## src/rtl/RISCV_pkg.sv

```systemverilog
// rtl/RISCV_pkg.sv - shared word type, arbiter state/grant enums and timeout default
package RISCV_pkg;

  typedef logic [31:0] word_t;

  typedef enum logic [1:0] {
    IDLE      = 2'd0,
    DATA_ACC  = 2'd1,
    FETCH_ACC = 2'd2
  } arb_state_t;

  typedef enum logic {
    G_FETCH = 1'b0,
    G_DATA  = 1'b1
  } grant_t;

  localparam int ACK_TIMEOUT_DEF = 16;

endpackage

```

## src/rtl/mem_port_arbiter.sv

```systemverilog
// rtl/mem_port_arbiter.sv - arbitrates fetch and data requesters onto one memory port
// Alternates grants under contention and aborts an access whose ack never arrives.
module mem_port_arbiter
  import RISCV_pkg::*;
#(
  parameter int ACK_TIMEOUT = ACK_TIMEOUT_DEF
) (
  input  logic  clk,
  input  logic  rst,
  input  logic  if_req,
  input  word_t if_addr,
  output logic  if_done,
  output word_t if_rdata,
  input  logic  dm_rd,
  input  logic  dm_wr,
  input  word_t dm_addr,
  input  word_t dm_wdata,
  output logic  dm_done,
  output word_t dm_rdata,
  output logic  mem_req,
  output logic  mem_we,
  output word_t mem_addr,
  output word_t mem_wdata,
  input  word_t mem_rdata,
  input  logic  mem_ack,
  output logic  bus_err,
  output logic  stall_if,
  output logic  stall_pipe
);

  localparam int CW = $clog2(ACK_TIMEOUT) + 1;

  arb_state_t    state_q, state_d;
  grant_t        last_q, last_d;
  logic [CW-1:0] cnt_q, cnt_d;
  word_t         addr_q, addr_d, wdata_q, wdata_d;
  logic          we_q, we_d, ill_q, ill_d;
  logic          if_done_q, if_done_d, dm_done_q, dm_done_d, bus_err_q, bus_err_d;
  word_t         if_rdata_q, if_rdata_d, dm_rdata_q, dm_rdata_d;

  logic data_pend, fetch_pend, grant_data, grant_fetch, timeout, finish;

  // The requester just completed still holds its request during its done cycle.
  assign data_pend   = (dm_rd | dm_wr) & ~dm_done_q;
  assign fetch_pend  = if_req & ~if_done_q;
  assign grant_data  = data_pend & (~fetch_pend | (last_q == G_FETCH));
  assign grant_fetch = fetch_pend & ~grant_data;
  assign timeout     = ~mem_ack & (cnt_q == CW'(ACK_TIMEOUT - 1));
  assign finish      = mem_ack | timeout;

  always_comb begin
    state_d    = state_q;
    last_d     = last_q;
    cnt_d      = cnt_q;
    addr_d     = addr_q;
    wdata_d    = wdata_q;
    we_d       = we_q;
    ill_d      = ill_q;
    if_done_d  = 1'b0;
    dm_done_d  = 1'b0;
    bus_err_d  = 1'b0;
    if_rdata_d = if_rdata_q;
    dm_rdata_d = dm_rdata_q;
    case (state_q)
      IDLE: begin
        if (grant_data) begin
          state_d = DATA_ACC;
          last_d  = G_DATA;
          cnt_d   = '0;
          addr_d  = dm_addr;
          we_d    = dm_wr;
          wdata_d = dm_wr ? dm_wdata : '0;
          ill_d   = dm_rd & dm_wr;
        end else if (grant_fetch) begin
          state_d = FETCH_ACC;
          last_d  = G_FETCH;
          cnt_d   = '0;
          addr_d  = if_addr;
          we_d    = 1'b0;
          wdata_d = '0;
          ill_d   = 1'b0;
        end
      end
      DATA_ACC, FETCH_ACC: begin
        if (finish) begin
          state_d = IDLE;
          addr_d  = '0;
          wdata_d = '0;
          we_d    = 1'b0;
          if (state_q == DATA_ACC) begin
            dm_done_d = 1'b1;
            bus_err_d = ill_q | timeout;
            if (!we_q) dm_rdata_d = timeout ? '0 : mem_rdata;
          end else begin
            if_done_d  = 1'b1;
            bus_err_d  = timeout;
            if_rdata_d = timeout ? '0 : mem_rdata;
          end
        end else begin
          cnt_d = cnt_q + CW'(1);
        end
      end
      default: state_d = IDLE;
    endcase
  end

  always_ff @(posedge clk or posedge rst) begin
    if (rst) begin
      state_q    <= IDLE;
      last_q     <= G_FETCH;
      cnt_q      <= '0;
      addr_q     <= '0;
      wdata_q    <= '0;
      we_q       <= 1'b0;
      ill_q      <= 1'b0;
      if_done_q  <= 1'b0;
      dm_done_q  <= 1'b0;
      bus_err_q  <= 1'b0;
      if_rdata_q <= '0;
      dm_rdata_q <= '0;
    end else begin
      state_q    <= state_d;
      last_q     <= last_d;
      cnt_q      <= cnt_d;
      addr_q     <= addr_d;
      wdata_q    <= wdata_d;
      we_q       <= we_d;
      ill_q      <= ill_d;
      if_done_q  <= if_done_d;
      dm_done_q  <= dm_done_d;
      bus_err_q  <= bus_err_d;
      if_rdata_q <= if_rdata_d;
      dm_rdata_q <= dm_rdata_d;
    end
  end

  assign mem_req    = (state_q != IDLE);
  assign mem_we     = we_q;
  assign mem_addr   = addr_q;
  assign mem_wdata  = wdata_q;
  assign if_done    = if_done_q;
  assign dm_done    = dm_done_q;
  assign bus_err    = bus_err_q;
  assign if_rdata   = if_rdata_q;
  assign dm_rdata   = dm_rdata_q;
  assign stall_if   = if_req & ~if_done_q;
  assign stall_pipe = (dm_rd | dm_wr) & ~dm_done_q;

endmodule
```

## config.mk

```make
export PLATFORM = asap7
export DESIGN_NAME = mem_port_arbiter
export DESIGN_NICKNAME = d
export VERILOG_FILES = /design/src/rtl/RISCV_pkg.sv /design/src/rtl/mem_port_arbiter.sv
export SDC_FILE = /design/constraint.sdc
export NUM_CORES = 1
export LEC_CHECK = 0
export BUFFER_PORTS_ARGS = -buffer_cell BUFx2_ASAP7_75t_R
export CAP_MARGIN = 5
export CELL_PAD_IN_SITES_DETAIL_PLACEMENT = 2
export CELL_PAD_IN_SITES_GLOBAL_PLACEMENT = 2
export CORE_MARGIN = 1.5
export CORE_UTILIZATION = 30
export CORNER = WC
export DETAILED_ROUTE_END_ITERATION = 10
export GPL_TIMING_DRIVEN = 0
export PLACE_DENSITY_LB_ADDON = 0.1
export RECOVER_POWER = 100
export SYNTH_ARGS = -nofsm -noshare
export SYNTH_HDL_FRONTEND = slang
export SYNTH_SLANG_ARGS = --single-unit
```

## constraint.sdc

```tcl
# times in ps, capacitances in fF
create_clock -name clk -period 827 [get_ports clk]
set_clock_uncertainty 10 [all_clocks]
set_input_delay 165.4 -clock clk [delete_from_list [all_inputs] [get_ports clk]]
set_output_delay 165.4 -clock clk [all_outputs]
set_load 5 [all_outputs]
```

==> results of run 1 <==
[power by group]
| group | internal [mW] | leakage (nW) | switching (mW) |
|---|---|---|---|
| clock | 0.0833 | 94.9 | 0.0638 |
| combinational | 0.212 | 912 | 0.301 |
| sequential | 0.235 | 301 | 0.0202 |
[worst min path at each step]
stage	slack, ps	endpoint	cells after the start	startpoint
after floorplan	78	cnt_q[4]$_DFFE_PP0P_	1	cnt_q[4]$_DFFE_PP0P_
after global placement	83	cnt_q[4]$_DFFE_PP0P_	1	cnt_q[4]$_DFFE_PP0P_
after detailed placement	85	cnt_q[4]$_DFFE_PP0P_	1	cnt_q[4]$_DFFE_PP0P_
after CTS	52	mem_wdata[31]$_DFFE_PP0P_	2	dm_wdata[31]
after global routing	47	mem_wdata[30]$_DFFE_PP0P_	2	dm_wdata[30]
final	56	mem_wdata[30]$_DFFE_PP0P_	2	dm_wdata[30]
[logic make-up after synthesis]
group | Yosys count | synth area share, %
compound gates | 248 | 27.2
xor+xnor | 1 | 0.161
buf+inv | 232 | 13.5
flops | 141 | 53.7
other cells | 1 | 0.0440
simple gates | 55 | 5.34
[metal layers]
metal	share of wire, %	GRT usage [%]
M7	0	0
M6	0	0
M5	6.8	3.65
M4	9.4	4.32
M3	44	14.9
M2	40	17.3
[through the flow]
stage | hold slack, ps | instance area, sq um
2_1_floorplan | 78.3 | 106
3_3_place_gp | 82.9 | 129
3_5_place_dp | 84.7 | 130
4_1_cts | 51.6 | 135
5_1_grt | 46.6 | 134
6_report | 55.9 | 134
[flip-flops by register name (all words and copies together), names as in the netlist, 2 cells and up]
name,count
mem_addr,32
cnt_q,5
if_rdata,32
dm_rdata,32
mem_wdata,32
state_q,2
[synth_stat cells]
cell type,count
OAI22x1,1
BUFx4f,5
AO22x2,32
NAND2x2,3
BUFx2,68
NOR3x2,1
BUFx6f,4
NAND2x1,2
AND3x1,34
AND2x2,3
OA21x2,4
BUFx3,10
AO22x1,2
OR4x1,2
INVx2,2
AO21x2,10
OAI21x1,4
OR3x1,3
INVx3,1
TIEHIx1,1
XNOR2x2,1
AO31x2,1
NOR2x1,4
NOR2x2,1
OR2x2,1
OA211x2,65
AO32x1,33
INVx1,142
OR5x1,1
AO21x1,94
AOI21x1,2
DFFASRHQNx1,141
[layout make-up]
| class | instances | area share, % |
|---|---|---|
| Timing Repair Buffer | 269 | 15.2 |
| Clock inverter | 8 | 0.535 |
| Sequential cell | 141 | 40.0 |
| Tie cell | 141 | 4.62 |
| Clock buffer | 21 | 3.03 |
| Buffer | 87 | 4.89 |
| Tap cell | 132 | 2.88 |
| Inverter | 145 | 4.75 |
| Multi-Input combinational cell | 304 | 24.1 |
==> flow_metrics.env, run 1 <==
export IMPL_synth_top_area_share_pct=53.7
export IMPL_track_usage_pct=8.13
export IMPL_grt_overflow_total=0
export IMPL_dieWidth_um=21.2
export IMPL_cts_resized=0
export IMPL_pin_count=269
export IMPL_finalWirelength_um=3050
export IMPL_reg2reg_from="cnt_q[1]$_DFFE_PP0P_"
export IMPL_multiInputGateArea_sq_um=32.1
export IMPL_num_rows=66
export IMPL_yosysTopAreaCell="DFFASRHQNx1"
export IMPL_htree_levels=4
export IMPL_fin_crit_sh_pct=71.6
export IMPL_regArea_sq_um=53.5
export IMPL_slew_headroom_pct=-109
export IMPL_pre_cts_ws_ps=278
export IMPL_path_depth=4
export IMPL_reg2reg_depth=9
export IMPL_wl_m3_um=1340
export IMPL_die_area_sq_um=450
export IMPL_netlist_instances=678
export IMPL_cp_max_fo=52
export IMPL_static_leakage_power_nw=1310
export IMPL_dr_pass1_iters=3
export IMPL_m4_wirelength_um=288
export IMPL_ys_seq_elements=141
export IMPL_fin_nets=1240
export IMPL_clk_pin_slew_worst_paths_ps=25
export IMPL_post_route_util_pct=41.3
export IMPL_yosys_warnings=1
export IMPL_avgSynthCellArea_sq_um=0.147
export IMPL_io_buffer_count=267
export IMPL_fmax_mhz=1690
export IMPL_coreArea_sq_um=323
export IMPL_cap_viol_max_count=0
export IMPL_arrival_ps=723
export IMPL_die_h_um=21.2
export IMPL_cts_sinks=141
export IMPL_drive_gt1_share_pct=43.5
export IMPL_final_common_cell="BUFx2"
export IMPL_synth_area_sq_um=99.5
export IMPL_cp_start_kind="input pin"
export IMPL_cts_setup_buffers=0
export IMPL_path_common_cell="BUFx24"
export IMPL_cts_buffer_depth=2
export IMPL_nFillCells=2130
export IMPL_ff2ff_setup_slack_ps=242
export IMPL_rsz0062_at_grt="false"
export IMPL_stdcell_count=1248
export IMPL_grt_start_max_net_pins=53
export IMPL_detail_route_antenna_nets=0
export IMPL_n_antenna_cell=0
export IMPL_slew_viol_final=50
export IMPL_cts_hold_buf=0
export IMPL_grt_pass1_vias=8003
export IMPL_ctsRootBufferMaster="BUFx4"
export IMPL_powerDensity_mw_per_mm2=6860
export IMPL_drc=0
export IMPL_clkLatencyLatePin_ps=127
export IMPL_worst_pin_slew_ps=670
export IMPL_min_path_type="input pin to flip-flop"
export IMPL_placed_cells=1219
export IMPL_tns_ps=0
export IMPL_critPathCaptureType="async pin"
export IMPL_drt_iter0_markers=139
export IMPL_start_util_pct=30.8
export IMPL_crit_slowest_cell="INVx1"
export IMPL_layout_common_cells="BUFx2, INVx1, DFFASRHQNx1, TIEHIx1, AO21x1"
export IMPL_status="complete, but fails checks"
export IMPL_synth_area_top_cells="DFFASRHQNx1, AO21x1, OA211x2"
export IMPL_grt_pass1_wl_um=4620
export IMPL_vias=8049
export IMPL_dp_hpwl_um=2370
export IMPL_area_delta_synth_final_pct=34.3
export IMPL_wl_m2_um=1210
export IMPL_slowest_delay_ps=285
export IMPL_cp_cell_sequence="BUFx2 -> INVx1 -> BUFx24 -> BUFx24"
export IMPL_reg2reg_to="mem_wdata[19]$_DFFE_PP0P_"
export IMPL_cp_data_required_time_ps=958
export IMPL_critPathLaunch="rst"
export IMPL_violations="slew limit"
export IMPL_max_vdd_ir_drop_uv=1530
export IMPL_ys_seq_area_share_pct=53.7
export IMPL_netlist_cell_type_count=32
export IMPL_tritoncts="done"
export IMPL_critPathKind="input pin to async pin"
export IMPL_worst_path_buf_inv=4
export IMPL_setup_viol=0
export IMPL_finalHoldViolations=0
export IMPL_fin_crit_ps=592
export IMPL_p_total_mw=0.917
export IMPL_setup_ws_ps=235
export IMPL_place_gp_congestion=0.549
export IMPL_cpLargestDelayFamily="buffers and inverters"
export IMPL_wl_per_cell_um=2.45
export IMPL_cts_made_buffers=17
export IMPL_crit_path_end="dm_rdata[12]$_DFFE_PP0P_"
export IMPL_via_per_inst=6.45
(Power assumes the default switching activity.)
==> run 2, diff against run 1 <==
--- a/config.mk
+++ b/config.mk
@@ -10,7 +10,7 @@
 export CELL_PAD_IN_SITES_DETAIL_PLACEMENT = 2
 export CELL_PAD_IN_SITES_GLOBAL_PLACEMENT = 2
 export CORE_MARGIN = 1.5
-export CORE_UTILIZATION = 30
+export CORE_UTILIZATION = 33
 export CORNER = WC
 export DETAILED_ROUTE_END_ITERATION = 10
 export GPL_TIMING_DRIVEN = 0
==> constraint.sdc (replaced) <==
# times in ps, capacitances in fF
create_clock -name clk -period 570 [get_ports clk]
set_clock_uncertainty 10 [all_clocks]
set_input_delay 114 -clock clk [delete_from_list [all_inputs] [get_ports clk]]
set_output_delay 114 -clock clk [all_outputs]
set_load 5 [all_outputs]
==> run 2 against run 1 <==
  * The run still ends with slew limit unresolved
  * Setup slack got worse by 210 ps
  * Cell count up 2.0%
  * Cell area grew 1.2%
  * Flip-flop and latch count is the same
  * Sequential power is 45% higher
  * Worst hold slack lost 45 ps
  * Critical path type is now flip-flop to flip-flop
==> flow_metrics.env, run 2 (same netlist as run 1, synthesis figures left out) <==
export IMPL_pin_count=269
export IMPL_clkLatencyLatePin_ps=125
export IMPL_finalHoldViolations=0
export IMPL_critPathLaunch="cnt_q[1]$_DFFE_PP0P_"
export IMPL_tritoncts="done"
export IMPL_n_antenna_cell=0
export IMPL_cap_viol_max_count=0
export IMPL_placed_cells=1214
export IMPL_min_path_type="input pin to flip-flop"
export IMPL_ctsRootBufferMaster="BUFx4"
export IMPL_p_sw_share_pct=41.6
export IMPL_max_vdd_ir_drop_uv=3330
export IMPL_fin_crit_ps=540
export IMPL_via_per_inst=6.38
export IMPL_fin_crit_sh_pct=94.7
export IMPL_io_buffer_count=267
export IMPL_m4_wirelength_um=311
export IMPL_dp_hpwl_um=2330
export IMPL_cts_buffer_depth=2
export IMPL_cp_start_kind="flip-flop"
export IMPL_htree_levels=4
export IMPL_wl_per_cell_um=2.37
export IMPL_violations="slew limit"
export IMPL_final_common_cell="BUFx2"
export IMPL_finalWirelength_um=3010
export IMPL_wl_m3_um=1400
export IMPL_p_switching_mw=0.558
export IMPL_power_share_clock_pct=16.2
export IMPL_cts_made_buffers=17
export IMPL_num_rows=63
export IMPL_static_leakage_power_nw=1320
export IMPL_grt_overflow_total=0
export IMPL_die_area_sq_um=414
export IMPL_drive_gt1_share_pct=44.4
export IMPL_start_util_pct=33.7
export IMPL_placedInstanceArea_sq_um=130
export IMPL_clk_pin_slew_worst_paths_ps=22
export IMPL_dieWidth_um=20.4
export IMPL_detail_route_antenna_nets=0
export IMPL_drt_iter0_markers=132
export IMPL_rsz0062_at_grt="false"
export IMPL_reg2reg_from="cnt_q[1]$_DFFE_PP0P_"
export IMPL_grt_pass1_vias=7975
export IMPL_powerDensity_mw_per_mm2=9910
export IMPL_critPathCaptureType="flip-flop"
export IMPL_hp_start="dm_wdata[6]"
export IMPL_critPathKind="flip-flop to flip-flop"
export IMPL_drc=0
export IMPL_wl_m2_um=1110
export IMPL_place_gp_congestion=0.548
export IMPL_arrival_ps=622
export IMPL_status="complete, but fails checks"
export IMPL_cts_resized=0
export IMPL_layout_common_cells="BUFx2, INVx1, DFFASRHQNx1, TIEHIx1, AO21x1"
export IMPL_cp_data_required_time_ps=652
export IMPL_slew_viol_final=102
export IMPL_area_delta_synth_final_pct=36.0
export IMPL_grt_pass1_wl_um=4440
export IMPL_hold_slack_ps=10.8
export IMPL_power_frac_seq_pct=27.7
export IMPL_fmax_mhz=1850
export IMPL_p_int_mw=0.781
export IMPL_grt_start_max_net_pins=54
export IMPL_worst_pin_slew_ps=373
export IMPL_cts_sinks=141
export IMPL_track_usage_pct=8.65
export IMPL_slew_headroom_pct=-16.7
export IMPL_setup_viol=0
export IMPL_tns_ps=0
export IMPL_dr_pass1_iters=4
export IMPL_ff2ff_setup_slack_ps=30
export IMPL_die_h_um=20.4
export IMPL_postLayoutCellArea_sq_um=135
export IMPL_p_total_mw=1.34
export IMPL_stdcell_count=1273
export IMPL_cp_max_fo=10
export IMPL_vias=8123
export IMPL_coreArea_sq_um=295
export IMPL_combPwrFrac_pct=56.0
export IMPL_fin_nets=1269
run 2: changes by cell type in the layout (fill, tap and decap cells not counted), sizes merged:
| cell | change |
|---|---|
| BUF | +31 |
run 2: final timing paths:
kind                                                  end  cells past startpoint
worst max register to register  mem_wdata[31]$_DFFE_PP0P_                      9
worst max-delay path            mem_wdata[31]$_DFFE_PP0P_                      9
max in group asynchronous        if_rdata[21]$_DFFE_PP0P_                      5
worst min register to register       cnt_q[4]$_DFFE_PP0P_                      1
min in group asynchronous         dm_rdata[7]$_DFFE_PP0P_                      3
worst min-delay path             mem_wdata[6]$_DFFE_PP0P_                      2
run 2: routing by layer:
layer	GRT usage, %	part of all wire, %
M7	0	0
M6	0	0
M5	3.65	6.3
M4	4.51	10
M3	16.4	46
M2	18.2	37
run 2: power groups by stage:
stage / Combinational, mW / Sequential, mW / Clock [mW]
after floorplan: 0.583 / 0.373 / 0
after global placement: 0.763 / 0.376 / 0
after detailed placement: 0.771 / 0.377 / 0
after CTS: 0.774 / 0.373 / 0.221
after global routing: 0.792 / 0.377 / 0.229
final: 0.751 / 0.372 / 0.217
run 2: critical path: stages, from the launching register on:
cell	delay [ps]
DFFASRHQNx1	80
BUFx2	52
NOR3x2	34
AO31x2	59
NAND2x1	67
INVx3	42
NOR2x1	32
BUFx6f	42
BUFx4f	41
AO22x1	41
run 2: what timing repair did:
item,in CTS,in global routing
hold buffers,1,27
hold endpoints to repair,12,27
setup buffers,0,0
run 2: final cells by class:
| type | instances | area [sq um] |
|---|---|---|
| inverter | 145 | 6.39 |
| sequential | 141 | 53.5 |
| timing repair buffer | 298 | 21.7 |
| tap | 126 | 3.67 |
| clock inverter | 8 | 0.671 |
| multi-input combinational | 304 | 32.0 |
| fill | 2050 | 160 |
| tie | 141 | 6.17 |
| buffer | 87 | 6.87 |
| clock buffer | 23 | 4.30 |
run 2: through the flow:
step / utilization (%) / setup slack, ps
finish: 45.9 / 29.9
global route: 45.9 / 12.7
floorplan: - / 124
detailed placement: 44.1 / 61.1
CTS: 45.8 / 35.2
global placement: 43.7 / -29.2
